<file path="src/rtl/param_serializer.sv">
// Parallel-to-serial converter: loads a DATA_WIDTH-bit word on Data_Valid & ~busy and
// shifts one bit per ser_en cycle, LSB- or MSB-first. Define SER_PARITY_EN for load-time parity.
module param_serializer #(
    parameter int DATA_WIDTH = 8,
    parameter bit MSB_FIRST  = 1'b0,
    parameter int CNT_W      = $clog2(DATA_WIDTH)
) (
    input  logic                  clk,
    input  logic                  rst,
    input  logic [DATA_WIDTH-1:0] P_DATA,
    input  logic                  Data_Valid,
    input  logic                  busy,
    input  logic                  ser_en,
    input  logic                  par_type,
    output logic                  ser_data,
    output logic                  ser_done,
    output logic [CNT_W-1:0]      bit_cnt,
    output logic                  par_bit
);

    localparam logic [CNT_W-1:0] LAST_IDX = CNT_W'(DATA_WIDTH - 1);

    logic [DATA_WIDTH-1:0] shift_reg;
    logic [DATA_WIDTH-1:0] shift_next;
    logic [DATA_WIDTH-1:0] shifted;
    logic [CNT_W-1:0]      cnt_reg;
    logic [CNT_W-1:0]      cnt_next;
    logic                  load;

    // A load is only accepted between frames; Data_Valid during a frame is dropped.
    assign load = Data_Valid & ~busy;

    generate
        if (MSB_FIRST) begin : g_msb
            assign shifted = {shift_reg[DATA_WIDTH-2:0], 1'b0};
        end else begin : g_lsb
            assign shifted = {1'b0, shift_reg[DATA_WIDTH-1:1]};
        end
    endgenerate

    always_comb begin
        shift_next = shift_reg;
        cnt_next   = cnt_reg;
        if (load) begin
            shift_next = P_DATA;
            cnt_next   = '0;
        end else if (ser_en) begin
            shift_next = shifted;
            cnt_next   = (cnt_reg == LAST_IDX) ? '0 : cnt_reg + CNT_W'(1);
        end else begin
            // Pausing restarts the index but keeps the partially shifted data.
            cnt_next = '0;
        end
    end

    always_ff @(posedge clk) begin
        if (rst) begin
            shift_reg <= '0;
            cnt_reg   <= '0;
        end else begin
            shift_reg <= shift_next;
            cnt_reg   <= cnt_next;
        end
    end

    assign ser_data = MSB_FIRST ? shift_reg[DATA_WIDTH-1] : shift_reg[0];
    assign ser_done = (cnt_reg == LAST_IDX) & ser_en;
    assign bit_cnt  = cnt_reg;

`ifdef SER_PARITY_EN
    logic par_reg;

    always_ff @(posedge clk) begin
        if (rst) begin
            par_reg <= 1'b0;
        end else if (load) begin
            par_reg <= (^P_DATA) ^ par_type;
        end
    end

    assign par_bit = par_reg;
`else
    logic unused_par_type;
    assign unused_par_type = par_type;
    assign par_bit         = 1'b0;
`endif

endmodule

</file>
<file path="config.mk">
export PLATFORM = ihp-sg13g2
export DESIGN_NAME = param_serializer
export DESIGN_NICKNAME = d
export VERILOG_FILES = /design/src/rtl/param_serializer.sv
export SDC_FILE = /design/constraint.sdc
export NUM_CORES = 1
export LEC_CHECK = 0
export BUFFER_PORTS_ARGS = -buffer_cell sg13g2_buf_2
export CORE_AREA = 18 18 81 84
export CTS_BUF_LIST = sg13g2_buf_8
export DETAILED_ROUTE_END_ITERATION = 12
export DIE_AREA = 0 0 99 102
export PLACE_DENSITY = 0.48
export SYNTH_ARGS = -nofsm -noshare
export SYNTH_HDL_FRONTEND = slang
export SYNTH_SLANG_ARGS = --single-unit
</file>
<file path="constraint.sdc">
create_clock -name clk -period 0.9 [get_ports clk]
set_clock_uncertainty 0.2 [all_clocks]
set_input_delay 0 -clock clk [delete_from_list [all_inputs] [get_ports clk]]
set_output_delay 0 -clock clk [all_outputs]
set_load 0.01 [all_outputs]
</file>
* Yosys cells after proc, flatten, opt, wreduce, memory -nomap -nowiden *
Index checks and enable logic that the tools add are counted.

cells by class
  add/sub/neg operators = 1
  equality and inequality tests = 1
  multiplexer cells = 2
  bitwise operators = 4
  reduce and logical (&&, ||, !) cells = 2

operator list
  cell                                          number
  two-way mux 8 bit                             2
  OR reduction 4 bit                            1
  adder 3 x 1 -> 3 bit (second input constant)  1
  equality test 3 bit (second input constant)   1
  AND 1 bit                                     2
  NOT 1 bit                                     2
  nonzero test 2 bit                            1

word-level totals
  bits in registers = 11
  input bits = 14
  output and inout port bits = 6

* Longest topological paths before layout *
Gate-level depths: netlist of run 1.

  word-level depth = 3
  gate-level depth with buffers = 4
  mapped depth without buffers = 3

* Worst setup path before layout of run 1 *
Ideal clock, no wire load.

  path type = flip-flop to flip-flop
  start = register cnt_reg[0] (netlist: bit_cnt[0])
  end = register cnt_reg[2] (netlist: bit_cnt[2])
  library setup time = 0.122 ns
  arrival time = 0.436 ns
  data required time = 0.578 ns
  setup slack = 0.142 ns
  stages on the path, launching flop included = 4
  buffers on the path = 0
  path through = dfrbpq_1 nand2_1 xor2_1 nor2_1

on the way
  word-level cells in the longest chain between the ends = 2

RTL lines
  what                                                                          line  RTL
  start, declared                                                               26    logic [CNT_W-1:0] cnt_reg;
  start signal, assigned                                                        62    cnt_reg <= cnt_next;
  parallel branches: the longest is 2 deep, another holds adder 3 x 1 -> 3 bit  -

Several ways; the timed one is not identified.
A chain may end at the register's enable or synchronous reset.

* Final worst setup path of run 1 *
  start = register cnt_reg[0] (netlist: bit_cnt[0])
  end = output port ser_done

on the way
  word-level cells in the longest chain between the ends = 2

RTL lines
  what                 line  RTL
  equality test 3 bit  67    assign ser_done = (cnt_reg == LAST_IDX) & ser_en;
  AND 1 bit            67
  end, declared        16    output logic ser_done,

No other way between the ends.

==> flow_summary.yaml, run 1 <==
clock_network:
  clock_sinks: 11
  cts.path.max_buffers: 2
  clkLatencyLatePin_ns: 0.12
  cts_tree: "done"
  clkSlewWorstSetupHoldPaths_ns: 0.03
  ctsRootBufferMaster: "buf_8"
  htree_num_levels: 1
  numCtsBuffers: 3
  holdBufCountCts: 7
sta:
  maxSlewHeadroom: 0.932
  period_needed_ns: 0.769
  hold_viol_final: 11
  timing.final.ws_setup_ns: 0.131
  rsz0062_at_grt: "no"
  finalCritPeriodShare: 0.854
  fin_hold_ws_ns: -0.210
  setup_violations: 0
  slew_viol_final: 0
  worst_pin_slew_ns: 0.170
  finalSetupTns_ns: 0
  drv_fanout: 0
  timing.fmax_ghz: 1.30
synthesis:
  synth_cells: 59
  yosysTopAreaCell: "dfrbpq_1"
  avgSynthCellArea_um2: 17.4
  ys_types: 17
  synth_common_cells: "15 x a21oi_1, 11 x dfrbpq_1, 8 x nor2b_1, 7 x o21ai_1"
  synth_area_leaders: "dfrbpq_1 53%, a21oi_1 13%, nor2b_1 7.1%"
  synth-seq-cells: 11
  synth_most_common_cell: "a21oi_1"
  synth_top_area_frac: 0.526
  ys.warnings.count: 1
  syn_area_um2: 1030
  synth_ff_type: "dfrbpq_1"
  yosysSeqAreaShare: 0.526
global_routing:
  track_usage: 0.0257
  grt_pass1_wl_mm: 2.82
  grt_max_degree: 9
  gr-total-overflow: 0
  grt_antenna_before_repair: 0
  grt_pass1_vias: 490
detailed_routing:
  drc: 0
  metal2Wirelength_mm: 1.04
  firstDrtPassIters: 4
  vias: 454
  drtIter0Drc: 14
  drt-wirelength-per-cell_um: 17.6
  dr_wl_metal3_um: 639
  vias_per_cell: 4.68
  drt-total-wl_mm: 1.71
  ant_nets: 0
  wl_metal4_um: 27
critical_path:
  cp_top_family: "flip-flops"
  regToRegSetupSlack_ns: 0.14
  path_class: "reg2out"
  critical-path-max-stage-delay_ns: 0.21
  crit_chain: "and4_1, buf_2"
  endpoint_kind: "output pin"
  start_kind: "register"
  cp_slowest_cell: "dfrbpq_1"
  required_ns: 0.70
  crit_path_max_fanout: 5
  critical_path_buf_inv_count: 1
  critPathArrivalTime_ns: 0.57
run_status:
  outcome: "finished, violations left"
  violations: "negative hold slack"
layout:
  final_area_um2: 1400
  fin_util: 0.350
  antenna_cells: 0
  syn2layout_area_growth_pct: 36.8
  fin_cells: 97
  nFillCells: 272
  drive_gt1_frac: 0.237
  final_nets: 112
  largest_register_ffs: 8
power:
  swShare: 0.144
  peakVddDrop_mv: 2.93
  leakage_nw: 169
  p_comb_frac: 0.087
  power_density_nw_per_um2: 833
  power.internal_mw: 1.00
  clkPwrFrac: 0.313
  switching_power_mw: 0.168
  power_mw: 1.17
  seqPwrFrac: 0.600
place:
  gp_congestion: 0.488
  dp_hpwl_mm: 1.38
  io_buffers: 17
  detailed_place.area_um2: 1210
  dp.cells: 86
  place_ws_ns: 0.0919
die:
  coreArea_um2: 4010
  die_area_um2: 10100
  ioPinCount: 20
  die_h_um: 102
  initial_utilization: 0.256
  taps: 0
  die_w_um: 99
  row_count: 17
run:
  max_cap_violations: 0
worst_hold_path:
  hold_class: "in2reg"
==> logic make-up (layout without fill, tap and decap cells) <==
logic type / Yosys count / count (layout) / share of synthesized area
compound gates: 22 / 22 / 0.195
simple gates: 17 / 17 / 0.156
flops: 11 / 11 / 0.526
buf+inv: 5 / 33 / 0.0814
other cells: 2 / 12 / 0.0142
xor+xnor: 2 / 2 / 0.0283
==> routing by layer <==
metal   vias up  part of all wire  GRT usage
Metal5        -                 0          0
Metal1      272                 -          -
Metal3        4              0.37     0.0368
Metal2      178              0.61     0.0691
Metal4        0             0.016          0
==> cells in the final DEF, fill, tap and decap left out <==
cell,Yosys,final
nor2b_1,8,8
a21oi_1,15,15
nand3_1,1,1
dfrbpq_1,11,11
nand2b_2,1,1
o21ai_1,7,7
buf_4,0,1
buf_1,1,2
xor2_1,1,1
xnor2_1,1,1
nor2_1,3,3
dlygate4sd3_1,0,7
tielo,1,1
inv_1,1,2
nand2_1,2,2
and4_1,1,1
buf_8,3,3
buf_2,0,18
tiehi,1,11
nand3b_1,1,1
==> worst paths after layout <==
kind / from / end / cells after the start
max: bit_cnt[0] / ser_done / 2
min: rst / shift_reg[7] / 2
max reg2reg: bit_cnt[0] / bit_cnt[2] / 3
min reg2reg: bit_cnt[0] / bit_cnt[0] / 1
==> cell type report <==
type	instances	area, um^2	area share
Clock inverter	1	5.44	0.00388
Inverter	1	5.44	0.00388
Timing Repair Buffer	28	307	0.219
Sequential cell	11	539	0.384
Multi-Input combinational cell	41	388	0.277
Clock buffer	3	70.8	0.0505
Tie cell	12	87.1	0.0621
==> power groups by stage <==
stage	clock, mW	sequential (mW)	combinational (mW)
2_1_floorplan	0	0.706	0.0606
3_3_place_gp	0	0.706	0.0836
3_5_place_dp	0	0.707	0.0838
4_1_cts	0.378	0.701	0.103
5_1_grt	0.395	0.703	0.114
6_report	0.365	0.701	0.102
==> worst reg2reg max path: cells and delay by family, from the launching register on <==
kind | cells | stage delay [ns]
simple gates | 2 | 0.12
flops | 1 | 0.21
xor+xnor | 1 | 0.10
==> repair_timing <==
action / in CTS / in global routing
setup buffers: 0 / 0
resized for setup: 0 / 0
endpoints found under the hold margin: 11 / 7
setup endpoints to repair: 0 / 0
(Power assumes the default switching activity.)
==> inputs of run 2 (changes only) <==
Settings changed: CORE_AREA 18 18 81 84 to 35 35 98 101, DIE_AREA 0 0 99 102 to 0 0 133 136.
==> flow_summary.yaml, run 2 (synthesized netlist as in run 1, its figures left out) <==
power:
  leakage_nw: 155
  power_density_nw_per_um2: 829
  peakVddDrop_mv: 2.62
  power_mw: 1.19
detailed_routing:
  drtIter0Drc: 4
  drc: 0
  vias: 469
  ant_nets: 0
  drt-wirelength-per-cell_um: 22.0
  vias_per_cell: 4.69
  drt-total-wl_mm: 2.20
  firstDrtPassIters: 2
clock_network:
  htree_num_levels: 1
  clkLatencyLatePin_ns: 0.13
  cts_resized: 0
  cts_tree: "done"
  clock_sinks: 11
  numCtsBuffers: 3
  cts.path.max_buffers: 2
  clkSlewWorstSetupHoldPaths_ns: 0.03
  ctsRootBufferMaster: "buf_8"
sta:
  finalSetupTns_ns: 0
  slew_viol_final: 0
  timing.fmax_ghz: 1.18
  finalCritPeriodShare: 0.940
  rsz0062_at_grt: "no"
  maxSlewHeadroom: 0.938
  period_needed_ns: 0.846
  timing.final.ws_setup_ns: 0.0538
  drv_fanout: 0
  worst_pin_slew_ns: 0.155
  fin_hold_ws_ns: -0.212
  setup_violations: 0
  hold_viol_final: 10
layout:
  final_common_cell: "buf_2"
  drive_gt1_frac: 0.240
  antenna_cells: 0
  largest_register_ffs: 8
  final_cell_mix: "20 x buf_2, 15 x a21oi_1, 11 x dfrbpq_1, 11 x tiehi"
  syn2layout_area_growth_pct: 39.5
  final_nets: 115
global_routing:
  track_usage: 0.0172
  gr-total-overflow: 0
  grt_pass1_vias: 499
  grt_antenna_before_repair: 0
  grt_pass1_wl_mm: 3.22
  grt_max_degree: 9
critical_path:
  required_ns: 0.70
  start_kind: "input pin"
  endpoint_kind: "register"
  regToRegStartpoint: "bit_cnt[0]"
  crit_path_max_fanout: 3
  critPathLaunch: "rst"
  path_class: "in2reg"
  critPathArrivalTime_ns: 0.65
die:
  row_count: 16
  initial_utilization: 0.270
  die_w_um: 133
  die_h_um: 136
  ioPinCount: 20
  taps: 0
  coreArea_um2: 3800
  die_area_um2: 18100
worst_hold_path:
  hp-start: "rst"
  hold_class: "in2reg"
place:
  dp_hpwl_mm: 1.79
  io_buffers: 17
  place_ws_ns: 0.0799
  gp_congestion: 0.488
run_status:
  outcome: "finished, violations left"
  violations: "negative hold slack"
run:
  max_cap_violations: 0
==> run 2: cell count changes in the layout (fill, tap and decap cells not counted), sizes merged <==
cell / delta
buf: +2
dlygate4sd3: +1
==> run 2: path summary, 6_finish.rpt <==
path | cells past startpoint | slack (ns) | to
worst min register to register | 2 | 0.11 | shift_reg[7]
worst min-delay path | 2 | -0.21 | shift_reg[7]
worst max register to register | 3 | 0.12 | bit_cnt[2]
worst max-delay path | 5 | 0.05 | shift_reg[6]
==> run 2: worst max-delay path, cell delays in order <==
cell	delay (ns)
buf_2	0.06
inv_1	0.06
dlygate4sd3_1	0.41
o21ai_1	0.06
a21oi_1	0.06
==> run 2: report_power, final <==
| group | switching (mW) | internal, mW | total, mW |
|---|---|---|---|
| logic | 0.0452 | 0.0615 | 0.107 |
| clock network | 0.129 | 0.249 | 0.378 |
| registers | 0.00845 | 0.692 | 0.701 |
==> run 2: layout make-up <==
cell class                      count  area [um^2]
Sequential cell                    11          539
Fill cell                         253         2370
Tie cell                           12         87.1
Clock buffer                        3         70.8
Multi-Input combinational cell     41          388
Timing Repair Buffer               31          334
Inverter                            1         5.44
Clock inverter                      1         5.44
==> run 2: stage by stage <==
step	hold slack (ns)	cells	util	cell area, um^2
floorplan	-0.147	69	-	1100
global placement	-0.0798	88	0.322	1220
detailed placement	-0.0774	88	0.322	1220
CTS	-0.216	99	0.372	1410
global route	-0.214	100	0.376	1430
finish	-0.212	100	0.376	1430
==> run 2: routing by layer <==
layer	up-vias	track usage	routed length (um)
Metal2	192	0.0406	1180
Metal5	-	0	0
Metal4	0	0	0
Metal3	0	0.0293	1020
Metal1	277	-	-
==> run 2: repair_timing <==
action	in CTS	in global routing
setup buffers	0	0
endpoints found under the hold margin	11	7
hold buffers	7	1
==> inputs of run 3 (changes only) <==
Settings changed: ABC_AREA from default to 1, PLACE_DENSITY 0.48 to 0.5.
==> flow_summary.yaml, run 3 <==
run_status:
  violations: "negative hold slack"
  outcome: "finished, violations left"
worst_hold_path:
  hold_depth: 2
  hold_class: "in2reg"
  hp-start: "rst"
detailed_routing:
  drt-total-wl_mm: 2.37
  metal2Wirelength_mm: 1.07
  drc: 0
  vias: 546
  dr_wl_metal3_mm: 1.30
  wl_metal4_um: 1
  vias_per_cell: 4.71
  firstDrtPassIters: 4
  ant_nets: 0
  drtIter0Drc: 15
  drt-wirelength-per-cell_um: 20.4
synthesis:
  ys.warnings.count: 1
  synth_common_cells: "20 x nand2_1, 14 x nand3_1, 13 x nor2b_1, 11 x dfrbpq_1, 3 x inv_4"
  synth_most_common_cell: "nand2_1"
  yosysSeqAreaShare: 0.493
  syn_area_um2: 1090
  synth_cells: 75
  yosysTopAreaCell: "dfrbpq_1"
  synth_top_area_frac: 0.493
  synth_area_leaders: "dfrbpq_1 49%, nand2_1 13%, nand3_1 12%"
  avgSynthCellArea_um2: 14.6
  synth-seq-cells: 11
  synth_ff_type: "dfrbpq_1"
  ys_types: 17
power:
  switching_power_mw: 0.185
  power.internal_mw: 0.993
  peakVddDrop_mv: 4.56
  p_comb_frac: 0.091
  seqPwrFrac: 0.589
  leakage_nw: 148
  power_density_nw_per_um2: 772
  swShare: 0.157
  clkPwrFrac: 0.320
layout:
  largest_register_ffs: 8
  syn2layout_area_growth_pct: 39.5
  final_common_cell: "nand2_1"
  final_cell_mix: "19 x nand2_1, 18 x buf_2, 14 x nand3_1"
  nFillCells: 258
  final_nets: 131
  antenna_cells: 0
  fin_util: 0.401
  drive_gt1_frac: 0.259
  final_area_um2: 1530
global_routing:
  grt_max_degree: 9
  grt_antenna_before_repair: 0
  grt_pass1_vias: 596
  gr-total-overflow: 0
  track_usage: 0.0191
  grt_pass1_wl_mm: 3.71
sta:
  slew_viol_final: 0
  finalCritPeriodShare: 0.900
  hold_viol_final: 5
  maxSlewHeadroom: 0.950
  finalSetupTns_ns: 0
  setup_violations: 0
  timing.final.ws_setup_ns: 0.0904
  worst_pin_slew_ns: 0.126
  timing.fmax_ghz: 1.24
  period_needed_ns: 0.810
  fin_hold_ws_ns: -0.202
  drv_fanout: 0
  rsz0062_at_grt: "no"
die:
  die_h_um: 136
  die_area_um2: 18100
  taps: 0
  ioPinCount: 20
  initial_utilization: 0.288
  row_count: 16
  coreArea_um2: 3800
  die_w_um: 133
critical_path:
  crit_path_max_fanout: 1
  cp_slowest_cell: "dlygate4sd3_1"
  critPathLaunch: "P_DATA[0]"
  critPathArrivalTime_ns: 0.62
  regToRegStartpoint: "bit_cnt[0]"
  path_class: "in2reg"
  crit_chain: "dlygate4sd3_1, buf_2, nand2_1, nand2_1, nor2b_1, nor2b_1"
  endpoint_kind: "register"
  critical-path-max-stage-delay_ns: 0.36
  critical_path_buf_inv_count: 2
  cp_top_family: "buffers and inverters"
  r2r_cells: 3
  cp.depth: 6
  required_ns: 0.71
  start_kind: "input pin"
clock_network:
  clkLatencyLatePin_ns: 0.13
  clkSlewWorstSetupHoldPaths_ns: 0.03
  clock_sinks: 11
  numCtsBuffers: 3
  postCtsSetupBuffers: 0
  cts.path.max_buffers: 2
  cts_tree: "done"
  htree_num_levels: 1
  ctsRootBufferMaster: "buf_8"
  holdBufCountCts: 7
place:
  dp_hpwl_mm: 1.93
  io_buffers: 17
  place_ws_ns: 0.0806
  gp_congestion: 0.485
  detailed_place.area_um2: 1340
run:
  max_cap_violations: 0
## run 3: area by class of cell
type,count,area (um^2),area share
clock inverters,1,5.44,0.00357
flip-flops and latches,11,543,0.356
clock buffers,3,70.8,0.0464
inverters,5,45.4,0.0297
repair buffers,29,307,0.201
multi-input cells,55,468,0.307
tie cells,12,87.1,0.0571
## run 3: worst paths after layout
kind | slack [ns] | to
worst max-delay path | 0.09 | shift_reg[0]
worst min-delay path | -0.20 | shift_reg[7]
worst max register to register | 0.13 | bit_cnt[2]
worst min register to register | 0.08 | bit_cnt[0]
## run 3: logic make-up (layout without fill, tap and decap cells)
kind of cell / after synthesis / in the layout / share of synthesized area
DFF: 11 / 11 / 0.493
buffers and inverters: 7 / 38 / 0.0697
and+or+nand+nor: 51 / 51 / 0.391
other: 2 / 12 / 0.0133
AOI/OAI and AO/OA: 4 / 4 / 0.0332
## run 3: timing repair
item,in CTS,in global routing
setup endpoints to repair,1,1
cloned,0,0
pin swaps,0,0
endpoints found under the hold margin,11,3
gates resized for setup,2,1
## run 3: per-stage QoR
| stage | total power [mW] | std cells |
|---|---|---|
| final | 1.18 | 116 |
| after global routing | 1.22 | 116 |
| after CTS | 1.19 | 117 |
| after detailed placement | 0.788 | 106 |
| after global placement | 0.787 | 106 |
| after floorplan | 0.751 | 85 |
## run 3: routing by layer
| metal | track usage | part of all wire | up-vias |
|---|---|---|---|
| Metal1 | - | - | 319 |
| Metal2 | 0.0385 | 0.45 | 225 |
| Metal3 | 0.0379 | 0.55 | 2 |
| Metal4 | 0 | 0.00042 | 0 |
| Metal5 | 0 | 0 | - |
## run 3: power groups by stage
| stage | clock (mW) | combinational [mW] | sequential (mW) |
|---|---|---|---|
| after global placement | 0 | 0.0892 | 0.698 |
| after detailed placement | 0 | 0.0896 | 0.698 |
| after CTS | 0.388 | 0.108 | 0.694 |
| after global routing | 0.405 | 0.120 | 0.695 |
| final | 0.377 | 0.107 | 0.694 |
| after floorplan | 0 | 0.0529 | 0.698 |
